`config.mk`:
```
export PLATFORM = ihp-sg13g2
export DESIGN_NAME = turn_signal_ctrl
export DESIGN_NICKNAME = d
export VERILOG_FILES = /design/src/rtl/tbird_pkg.sv /design/src/rtl/turn_signal_ctrl_switch_debounce.sv /design/src/rtl/turn_signal_ctrl.sv
export SDC_FILE = /design/constraint.sdc
export NUM_CORES = 1
export LEC_CHECK = 0
export ABC_AREA = 1
export BUFFER_PORTS_ARGS = -buffer_cell sg13g2_buf_2
export CAP_MARGIN = 5
export CORE_MARGIN = 25
export CORE_UTILIZATION = 45
export CTS_CLUSTER_SIZE = 5
export DETAILED_ROUTE_END_ITERATION = 10
export GPL_TIMING_DRIVEN = 0
export PLACE_DENSITY = 0.69
export SYNTH_ARGS = -nofsm -noshare
export SYNTH_HDL_FRONTEND = slang
export SYNTH_SLANG_ARGS = --single-unit
```
`constraint.sdc`:
```
create_clock -name clock -period 2.7 [get_ports clock]
set_input_delay 0.675 -clock clock [delete_from_list [all_inputs] [get_ports clock]]
set_output_delay 0.675 -clock clock [all_outputs]
set_load 0.005 [all_outputs]
```
`src/rtl/tbird_pkg.sv`:
```
// Shared definitions for the turn-signal command generator and the tail-light
// sequencer: controller state encoding and default timing constants.
package tbird_pkg;

    typedef enum logic [2:0] {
        IDLE    = 3'd0,
        LEFT    = 3'd1,
        RIGHT   = 3'd2,
        HAZARD  = 3'd3,
        LOCKOUT = 3'd4
    } ctrlState_t;

    localparam int DEFAULT_DEBOUNCE_CYCLES = 4;
    localparam int DEFAULT_CANCEL_CYCLES   = 64;

    function automatic logic isTurn(input ctrlState_t s);
        return (s == LEFT) || (s == RIGHT);
    endfunction

endpackage

```
`src/rtl/turn_signal_ctrl_switch_debounce.sv`:
```
// Two-flop synchroniser followed by a stability counter; the debounced level
// only follows the synchronised input after DEBOUNCE_CYCLES consecutive mismatches.
module switch_debounce
    import tbird_pkg::*;
#(
    parameter int DEBOUNCE_CYCLES = DEFAULT_DEBOUNCE_CYCLES
) (
    input  logic clock,
    input  logic reset_b,
    input  logic raw,
    output logic debounced
);

    localparam int CW = $clog2(DEBOUNCE_CYCLES);
    localparam logic [CW-1:0] CNT_LAST = CW'(DEBOUNCE_CYCLES - 1);

    logic          syncMeta;
    logic          syncOut;
    logic [CW-1:0] stableCnt;

    always_ff @(posedge clock or negedge reset_b) begin
        if (!reset_b) begin
            syncMeta  <= 1'b0;
            syncOut   <= 1'b0;
            stableCnt <= '0;
            debounced <= 1'b0;
        end else begin
            syncMeta <= raw;
            syncOut  <= syncMeta;
            // Any cycle where the input agrees with the held level restarts the count.
            if (syncOut == debounced) begin
                stableCnt <= '0;
            end else if (stableCnt == CNT_LAST) begin
                debounced <= syncOut;
                stableCnt <= '0;
            end else begin
                stableCnt <= stableCnt + CW'(1);
            end
        end
    end

endmodule

```
`src/rtl/turn_signal_ctrl.sv`:
```
// Turn-signal command generator: debounces stalk/hazard inputs and drives the
// InL/InR/InH request levels for the tail-light sequencer.
module turn_signal_ctrl
    import tbird_pkg::*;
#(
    parameter int DEBOUNCE_CYCLES = DEFAULT_DEBOUNCE_CYCLES,
    parameter int CANCEL_CYCLES   = DEFAULT_CANCEL_CYCLES,
    parameter int CNT_W           = $clog2(CANCEL_CYCLES)
) (
    input  logic       clock,
    input  logic       reset_b,
    input  logic       sw_left,
    input  logic       sw_right,
    input  logic       btn_hazard,
    output logic       InL,
    output logic       InR,
    output logic       InH,
    output logic [2:0] state,
    output logic       conflict
);

    localparam logic [CNT_W-1:0] TIMER_LAST = CNT_W'(CANCEL_CYCLES - 1);

    logic             dL;
    logic             dR;
    logic             dH;
    logic             hzPrev;
    logic             hzEdge;
    logic             pairLatched;
    logic             conflictNext;
    logic [CNT_W-1:0] turnTimer;
    ctrlState_t       curState;
    ctrlState_t       nextState;

    switch_debounce #(.DEBOUNCE_CYCLES(DEBOUNCE_CYCLES)) uDebLeft (
        .clock     (clock),
        .reset_b   (reset_b),
        .raw       (sw_left),
        .debounced (dL)
    );

    switch_debounce #(.DEBOUNCE_CYCLES(DEBOUNCE_CYCLES)) uDebRight (
        .clock     (clock),
        .reset_b   (reset_b),
        .raw       (sw_right),
        .debounced (dR)
    );

    switch_debounce #(.DEBOUNCE_CYCLES(DEBOUNCE_CYCLES)) uDebHazard (
        .clock     (clock),
        .reset_b   (reset_b),
        .raw       (btn_hazard),
        .debounced (dH)
    );

    assign hzEdge = dH & ~hzPrev;
    assign state  = curState;

    always_comb begin
        nextState    = curState;
        conflictNext = 1'b0;
        case (curState)
            IDLE: begin
                if (hzEdge) begin
                    nextState = HAZARD;
                end else if (dL && !dR) begin
                    nextState = LEFT;
                end else if (dR && !dL) begin
                    nextState = RIGHT;
                end else if (dL && dR && !pairLatched) begin
                    conflictNext = 1'b1;
                end
            end
            LEFT: begin
                if (hzEdge) begin
                    nextState = HAZARD;
                end else if (!dL) begin
                    nextState = IDLE;
                end else if (dR) begin
                    nextState    = IDLE;
                    conflictNext = 1'b1;
                end else if (turnTimer == TIMER_LAST) begin
                    nextState = LOCKOUT;
                end
            end
            RIGHT: begin
                if (hzEdge) begin
                    nextState = HAZARD;
                end else if (!dR) begin
                    nextState = IDLE;
                end else if (dL) begin
                    nextState    = IDLE;
                    conflictNext = 1'b1;
                end else if (turnTimer == TIMER_LAST) begin
                    nextState = LOCKOUT;
                end
            end
            HAZARD: begin
                if (hzEdge) begin
                    nextState = IDLE;
                end
            end
            LOCKOUT: begin
                if (hzEdge) begin
                    nextState = HAZARD;
                end else if (!dL && !dR) begin
                    nextState = IDLE;
                end
            end
            default: nextState = IDLE;
        endcase
    end

    // Request outputs decode the next state so they share the state register's edge.
    always_ff @(posedge clock or negedge reset_b) begin
        if (!reset_b) begin
            curState    <= IDLE;
            InL         <= 1'b0;
            InR         <= 1'b0;
            InH         <= 1'b0;
            conflict    <= 1'b0;
            hzPrev      <= 1'b0;
            pairLatched <= 1'b0;
            turnTimer   <= '0;
        end else begin
            curState    <= nextState;
            InL         <= (nextState == LEFT);
            InR         <= (nextState == RIGHT);
            InH         <= (nextState == HAZARD);
            conflict    <= conflictNext;
            hzPrev      <= dH;
            // Suppresses repeat conflict pulses until the pair is released.
            pairLatched <= dL & dR & (pairLatched | conflictNext);
            if (isTurn(nextState) && (nextState == curState)) begin
                turnTimer <= turnTimer + CNT_W'(1);
            end else begin
                turnTimer <= '0;
            end
        end
    end

endmodule

```
==> results.yml, run 1 <==
sta:
  finalHoldViolations: 0
  drv_fanout: 0
  tns_ns: 0
  slew_headroom_pct: 91.1
  fin_crit_ns: 1.38
  tightestPinTransition_ns: 0.224
  hold_ws_ns: 0.194
  grt_setup_unrepaired: "no"
  post-route-period-util_pct: 51.1
  setup-violations-final: 0
  max_freq_ghz: 0.725
  skew_ns: 0.00259
  report.final.slew_viol_count: 0
route:
  drc: 0
  vias: 961
  drtIter0Drc: 67
  drtAntennaViolNets: 0
  via_per_inst: 5.79
  drt_pass1_iterations: 5
  routedLengthmetal2_um: 1740
  wire_per_inst_um: 20.2
  totalWireLength_um: 3350
  wl_metal3_um: 1520
  metal4_wirelength_um: 84
layout:
  mostFrequentLayoutCells: "dfrbpq_1 (30), inv_1 (20), nand2_1 (19), nor2_1 (18), buf_2 (11)"
  nNetsFinal: 171
  areaGrowthSynthToFinish_pct: 11.6
  fillers: 283
  drive_gt1_share_pct: 18.1
  layout_commonest_cell: "dfrbpq_1"
  diodes: 0
setup_path:
  r2r_cells: 12
  required_ns: 2.73
  cp-start-kind: "primary input"
  crit_path_start: "reset_b"
  path_class: "primary input to asynchronous set/reset pin"
  critPathArrivalTime_ns: 1.41
  reg2reg_from: "state[0]$_DFF_PN0_"
  worst-path-max-fanout: 8
  cp-end-kind: "asynchronous set/reset pin"
yosys:
  synth_cells: 139
  netlist_area_mm2: 0.00240
  synth_cell_types: 20
  ys_seq_area_share_pct: 61.3
  synth_area_per_cell_um2: 17.3
  synth.net_count: 144
  synth-seq-cells: 30
  yosysWarningCount: 1
floorplan:
  dieArea_mm2: 0.0151
  start_util_pct: 48.6
  io_pins: 12
  placeableCoreArea_mm2: 0.00493
  rows: 18
  die_height_um: 123
  n_tap_cell: 0
  die_x_um: 123
clock_tree:
  cts_setup_buffers: 0
  clk_latency_ns: 0.21
  numCtsBuffers: 9
  clock-sinks: 30
  htreeDepth: 3
  ctsHoldBuffers: 0
  cts_tree: "built"
  cts-root-buf: "buf_4"
  clk_pin_slew_ns: 0.04
  ctsLongestPathBuffers: 2
  cts_resized: 0
min_path:
  min_from: "uDebLeft.syncMeta$_DFF_PN0_"
  hp-class: "flip-flop to flip-flop"
  min_path_cells: 0
place:
  io_buffers: 11
  gp_congestion: 0.479
  dpl.hpwl_um: 2600
power:
  ir_drop_mv: 2.54
  leakage_uw: 0.152
  p_per_area_mw_per_mm2: 527
  finalPower_uw: 1410
global_route:
  grt-ovfl-total: 0
  grt_use_total_pct: 3.29
  grt_max_degree: 9
  grt_antenna_before_repair: 0
  grt_pass1_wl_um: 5570
  grt_pass1_vias: 955
run_status:
  status: "finished, final reports clean"
flow_run:
  max_cap_violations: 0
-- layout make-up --
type                    instances  area [um^2]  share of cell area, %
clock buffers                   9          131                   4.88
clock inverters                 2         10.9                  0.407
inverters                      20          112                   4.20
multi-input cells              89          816                   30.5
flip-flops and latches         30         1470                   54.9
repair buffers                 16          136                   5.08
-- sequential cells by signal (all words and copies together), names as in the netlist, 2 cells and up --
register	flops
state	3
uDebLeft.stableCnt	2
uDebHazard.stableCnt	2
uDebRight.stableCnt	2
turnTimer	6
-- metrics by stage --
step	util, %	std cells	setup WS [ns]	cell area (um^2)
floorplan	-	139	1.62	2400
global placement	50.7	150	1.45	2500
detailed placement	51.4	155	1.07	2530
CTS	54.3	166	1.29	2680
global route	54.3	166	1.20	2680
finish	54.3	166	1.32	2680
-- cells by family after synthesis --
group | count (synthesis) | share of synthesized area, %
XOR/XNOR | 6 | 3.63
buffers and inverters | 20 | 4.69
AND/OR/NAND/NOR | 69 | 24.9
flip-flops | 30 | 61.3
AO/OA/AOI/OAI | 14 | 5.52
-- final timing paths --
path | endpoint | slack (ns)
worst max-delay path | uDebRight.syncMeta$_DFF_PN0_ | 1.32
worst min-delay path | uDebLeft.syncOut$_DFF_PN0_ | 0.19
worst max register to register | turnTimer[5]$_DFF_PN0_ | 1.35
worst min register to register | uDebLeft.syncOut$_DFF_PN0_ | 0.19
max in group clock | turnTimer[5]$_DFF_PN0_ | 1.35
min in group asynchronous | turnTimer[5]$_DFF_PN0_ | 0.82
-- layer usage --
layer | share of wire [%] | vias up | global-route usage (%)
Metal5 | 0.30 | - | 0
Metal3 | 45 | 20 | 5.34
Metal2 | 52 | 420 | 8.14
Metal1 | - | 519 | -
Metal4 | 2.5 | 2 | 0
-- where the power goes --
part	internal [uW]	switching [uW]	total [uW]
sequential	778	63.5	841
combinational	140	207	348
clock	124	97.8	222
total	1040	369	1410
-- synth_stat cells, drive strengths merged --
library cell | n | area [um^2]
dfrbpq | 30 | 1470
nand2 | 23 | 181
inv | 20 | 112
nor2 | 19 | 142
a21oi | 10 | 90.7
nor2b | 9 | 81.6
nor3 | 8 | 87.1
nand3 | 5 | 45.4
xnor2 | 4 | 58.1
o21ai | 3 | 27.2
nand2b | 2 | 23.6
nand3b | 2 | 25.4
xor2 | 2 | 29.0
a221oi | 1 | 14.5
nand4 | 1 | 10.9
-- worst max-delay path: stages --
cell and delay [ns]:
buf_2 0.05, buf_1 0.16, buf_1 0.25, buf_1 0.26
(Power assumes the default switching activity.)
==> run 2: changes to the inputs <==
- clock period: 2.7 -> 1.3 ns (I/O delays scaled with it)
==> run 2 against run 1 <==
Effect of this change:
- flip-flop and latch count unchanged
- via count increased by 5.8%
- critical path depth increased by 8
- global-route usage unchanged
- critical path type is now flip-flop to flip-flop
- final cell count increased by 9.6%
- first-iteration DRC count increased by 13%
- clock-buffer cell count unchanged
- setup slack got worse by 1.2 ns
- final area increased by 6.7%
- combinational power increased by 140%
==> results.yml, run 2 (synthesis results as in run 1) <==
run_status:
  status: "finished, final reports clean"
power:
  ir_drop_mv: 6.55
  p_per_area_mw_per_mm2: 1070
  leakage_uw: 0.144
global_route:
  busiest_layer: "Metal2"
  grt_util_metal3_pct: 5.34
  grt_max_degree: 9
  grt-ovfl-total: 0
  grt_use_total_pct: 3.29
  grt_pass1_wl_um: 5570
  grtUsagemetal4_pct: 0.119
  grt_antenna_before_repair: 0
  use_metal2_pct: 8.02
  grt_pass1_vias: 960
layout:
  fillers: 272
  largest_reg_flops: 6
  drive_gt1_share_pct: 26.9
  mostFrequentLayoutCells: "dfrbpq_1 (22), buf_1 (21), inv_1 (18), nand2_1 (17), nor2_1 (16)"
  layout_commonest_cell: "dfrbpq_1"
  areaGrowthSynthToFinish_pct: 19.1
  fin_util_pct: 57.9
  diodes: 0
  nNetsFinal: 187
  top_register: "turnTimer"
sta:
  finalHoldViolations: 0
  tightestPinTransition_ns: 0.225
  setup-violations-final: 0
  report.final.slew_viol_count: 0
  hold_ws_ns: 0.193
  fin_crit_ns: 1.22
  tns_ns: 0
  max_freq_ghz: 0.819
  skew_ns: 0.00341
  post-route-period-util_pct: 93.9
  slew_headroom_pct: 91.0
  drv_fanout: 0
route:
  via_per_inst: 5.59
  drtIter0Drc: 76
  drt_pass1_iterations: 4
  wire_per_inst_um: 19.7
  drtAntennaViolNets: 0
  vias: 1017
  totalWireLength_um: 3590
  drc: 0
floorplan:
  io_pins: 12
  die_x_um: 123
  n_tap_cell: 0
  placeableCoreArea_mm2: 0.00493
  rows: 18
  dieArea_mm2: 0.0151
  start_util_pct: 48.6
  die_height_um: 123
clock_tree:
  clock-sinks: 30
  htreeDepth: 3
  cts-root-buf: "buf_4"
  cts_tree: "built"
  clk_latency_ns: 0.21
  numCtsBuffers: 9
  ctsLongestPathBuffers: 2
  clk_pin_slew_ns: 0.04
flow_run:
  max_cap_violations: 0
min_path:
  hp-class: "flip-flop to flip-flop"
setup_path:
  crit_chain: "inv_1, nor3_2, nand2_1, nand2_1, inv_1, nand2_1, nor2_1, nand2b_2, nand3_1, nand2_1, nand2_2, nor2b_1"
  path_class: "flip-flop to flip-flop"
  crit_path_max_incr_delay_ns: 0.23
  cp-end-kind: "flip-flop"
  critPathArrivalTime_ns: 1.31
  path_common_cell: "nand2_1"
  cp-start-kind: "flip-flop"
  cp_slowest_cell: "dfrbpq_2"
  required_ns: 1.39
  worst-path-max-fanout: 7
place:
  io_buffers: 11
  dpl.hpwl_um: 2600
  gp_congestion: 0.479
## run 2: path summary, 6_finish.rpt
path,startpoint,end,slack [ns],cells past startpoint
setup / recovery,state[2]$_DFF_PN0_,turnTimer[5]$_DFF_PN0_,0.08,12
hold / removal,uDebLeft.syncMeta$_DFF_PN0_,uDebLeft.syncOut$_DFF_PN0_,0.19,0
setup reg to reg,state[2]$_DFF_PN0_,turnTimer[5]$_DFF_PN0_,0.08,12
hold reg to reg,uDebLeft.syncMeta$_DFF_PN0_,uDebLeft.syncOut$_DFF_PN0_,0.19,0
max in group asynchronous,reset_b,uDebRight.syncMeta$_DFF_PN0_,0.29,4
min in group asynchronous,reset_b,turnTimer[5]$_DFF_PN0_,0.46,2
## run 2: critical path, delay by kind of cell (launching register included)
kind	cells	cell delay (ns)
AND/OR/NAND/NOR	10	0.72
flip-flops	1	0.23
buffers and inverters	2	0.14
## run 2: power breakdown
group,switching [uW],internal [uW]
Clock,205,257
Sequential,125,1630
Combinational,493,350
## run 2: layout make-up
cell class	count	area (um^2)	area share, %
clock buffer	9	131	4.57
inverter	20	116	4.07
timing repair buffer	32	252	8.83
sequential	30	1480	52.0
clock inverter	2	10.9	0.381
multi-input combinational	89	862	30.2
## run 2: per-layer routing
layer,share of wire (%),wire [um],vias up
Metal1,-,-,551
Metal2,52,1870,441
Metal3,43,1560,25
Metal4,4.8,171,0
Metal5,0,0,-
## run 2: repair_timing
action / 4_1_cts / 5_1_grt
pin swaps: 0 / 9
setup buffers: 0 / 16
hold buffers: 0 / 0
gates resized for setup: 2 / 17
endpoints found under the setup margin: 6 / 6
## run 2: metrics by stage
step / area, um^2 / std cells / worst slack (ns) / total power, uW
after floorplan: 2400 / 139 / 0.218 / 2260
after global placement: 2500 / 150 / 0.0556 / 2450
after detailed placement: 2530 / 155 / -0.0346 / 2490
after CTS: 2690 / 166 / 0.0100 / 2960
after global routing: 2860 / 182 / -0.0262 / 3240
final: 2860 / 182 / 0.0790 / 3060
==> run 3: changes to the inputs <==
- SETUP_SLACK_MARGIN: default -> 0.1
==> run 3 against run 2 <==
Effect of this change:
- sequential share of layout area shrank 3.5 points
- first-iteration DRC count grew 16%
- die area is the same
==> results.yml, run 3 (synthesis results as in run 1) <==
clock_tree:
  htreeDepth: 3
  ctsHoldBuffers: 0
  numCtsBuffers: 9
  cts-root-buf: "buf_4"
  clock-sinks: 30
  clk_latency_ns: 0.21
  clk_pin_slew_ns: 0.04
  ctsLongestPathBuffers: 2
  cts_tree: "built"
layout:
  top_register: "turnTimer"
  nNetsFinal: 209
  largest_reg_flops: 6
  fin_util_pct: 62.1
  areaGrowthSynthToFinish_pct: 27.6
  layout_commonest_cell: "buf_1"
  final_area_mm2: 0.00306
  mostFrequentLayoutCells: "buf_1 (42), dfrbpq_1 (23), inv_1 (17), nor2_1 (15), nand2_1 (14)"
  drive_gt1_share_pct: 27.5
  stdcell_count: 204
  diodes: 0
place:
  gp_congestion: 0.479
  io_buffers: 11
  placed_cell_area_mm2: 0.00253
  dpl.hpwl_um: 2600
  place_inst: 155
sta:
  setup-violations-final: 0
  fin_crit_ns: 1.24
  slew_headroom_pct: 90.9
  tightestPinTransition_ns: 0.227
  report.final.slew_viol_count: 0
  post-route-period-util_pct: 95.5
  skew_ns: 0.00301
  finalHoldViolations: 0
  grt_setup_unrepaired: "yes"
  tns_ns: 0
  max_freq_ghz: 0.805
  drv_fanout: 0
global_route:
  grt_max_degree: 9
  busiest_layer: "Metal2"
  grtUsagemetal4_pct: 0.267
  grt_antenna_before_repair: 0
  grt_pass1_wl_um: 6340
  grt_use_total_pct: 3.70
  grt_util_metal3_pct: 5.62
  grt-ovfl-total: 0
  grt_pass1_vias: 1058
  use_metal2_pct: 9.35
min_path:
  hp-class: "flip-flop to flip-flop"
  min_from: "uDebLeft.syncMeta$_DFF_PN0_"
  min_path_cells: 0
  holdPathEnd: "uDebLeft.syncOut$_DFF_PN0_"
floorplan:
  die_height_um: 123
  dieArea_mm2: 0.0151
  io_pins: 12
  start_util_pct: 48.6
  die_x_um: 123
  placeableCoreArea_mm2: 0.00493
  rows: 18
  n_tap_cell: 0
flow_run:
  max_cap_violations: 0
power:
  p_per_area_mw_per_mm2: 1060
  ir_drop_mv: 6.83
  finalPower_uw: 3230
  leakage_uw: 0.135
run_status:
  status: "finished, final reports clean"
route:
  vias: 1149
  via_per_inst: 5.63
  drtAntennaViolNets: 0
  wire_per_inst_um: 19.9
  drtIter0Drc: 88
  totalWireLength_um: 4070
  drc: 0
  drt_pass1_iterations: 4
setup_path:
  crit_path_start: "turnTimer[1]$_DFF_PN0_"
  path_class: "flip-flop to flip-flop"
  rrSetupSlack_ns: 0.06
  cp-start-kind: "flip-flop"
  required_ns: 1.40
  rr_endpoint: "turnTimer[5]$_DFF_PN0_"
  worst-path-max-fanout: 4
  critPathArrivalTime_ns: 1.34
  r2r_cells: 11
  cp-end-kind: "flip-flop"
  reg2reg_from: "turnTimer[1]$_DFF_PN0_"
[run 3: cell types whose count changed in the layout (fill, tap and decap cells not counted), sizes merged]
cell | before | now
buf | 41 | 63
[run 3: metal layers]
| layer | part of all wire (%) | routed length [um] |
|---|---|---|
| Metal5 | 0 | 0 |
| Metal4 | 7.2 | 294 |
| Metal3 | 40 | 1640 |
| Metal2 | 52 | 2130 |
[run 3: critical path, cell delays in order (launching register included)]
cell and delay [ns]:
dfrbpq_1 0.20, nand2_2 0.06, nor3_2 0.11, nand3_1 0.19, buf_1 0.13, buf_1 0.07
buf_1 0.06, buf_1 0.06, buf_1 0.06, buf_1 0.06, nor2b_1 0.06, nor2b_1 0.07
[run 3: worst max path at each step]
stage                                   to  slack, ns  cells after the start
floorplan           turnTimer[0]$_DFF_PN0_       0.22                      9
global placement    turnTimer[2]$_DFF_PN0_       0.06                      9
detailed placement  turnTimer[5]$_DFF_PN0_      -0.03                      9
CTS                 turnTimer[5]$_DFF_PN0_       0.10                     12
global route        turnTimer[1]$_DFF_PN0_      -0.03                     11
finish              turnTimer[5]$_DFF_PN0_       0.06                     11
[run 3: power breakdown]
| group | total [uW] | switching, uW | internal (uW) |
|---|---|---|---|
| clock | 461 | 204 | 257 |
| sequential | 1750 | 122 | 1630 |
| combinational | 1010 | 570 | 444 |
| total | 3230 | 896 | 2330 |
[run 3: metrics by stage]
step	worst slack (ns)	hold slack [ns]
floorplan	0.218	0.184
global placement	0.0556	0.184
detailed placement	-0.0346	0.187
CTS	0.100	0.189
global route	-0.0319	0.173
finish	0.0580	0.194
[run 3: what timing repair did]
item | in CTS | in global routing
resized for setup | 24 | 4
endpoints found under the setup margin | 6 | 6
setup buffers | 28 | 10
pin swaps | 11 | 8
[run 3: final cells by class]
type	count	area, um^2
Fill cell	252	1870
Clock inverter	2	10.9
Sequential cell	30	1480
Multi-Input combinational cell	89	887
Timing Repair Buffer	54	428
Clock buffer	9	131
Inverter	20	122
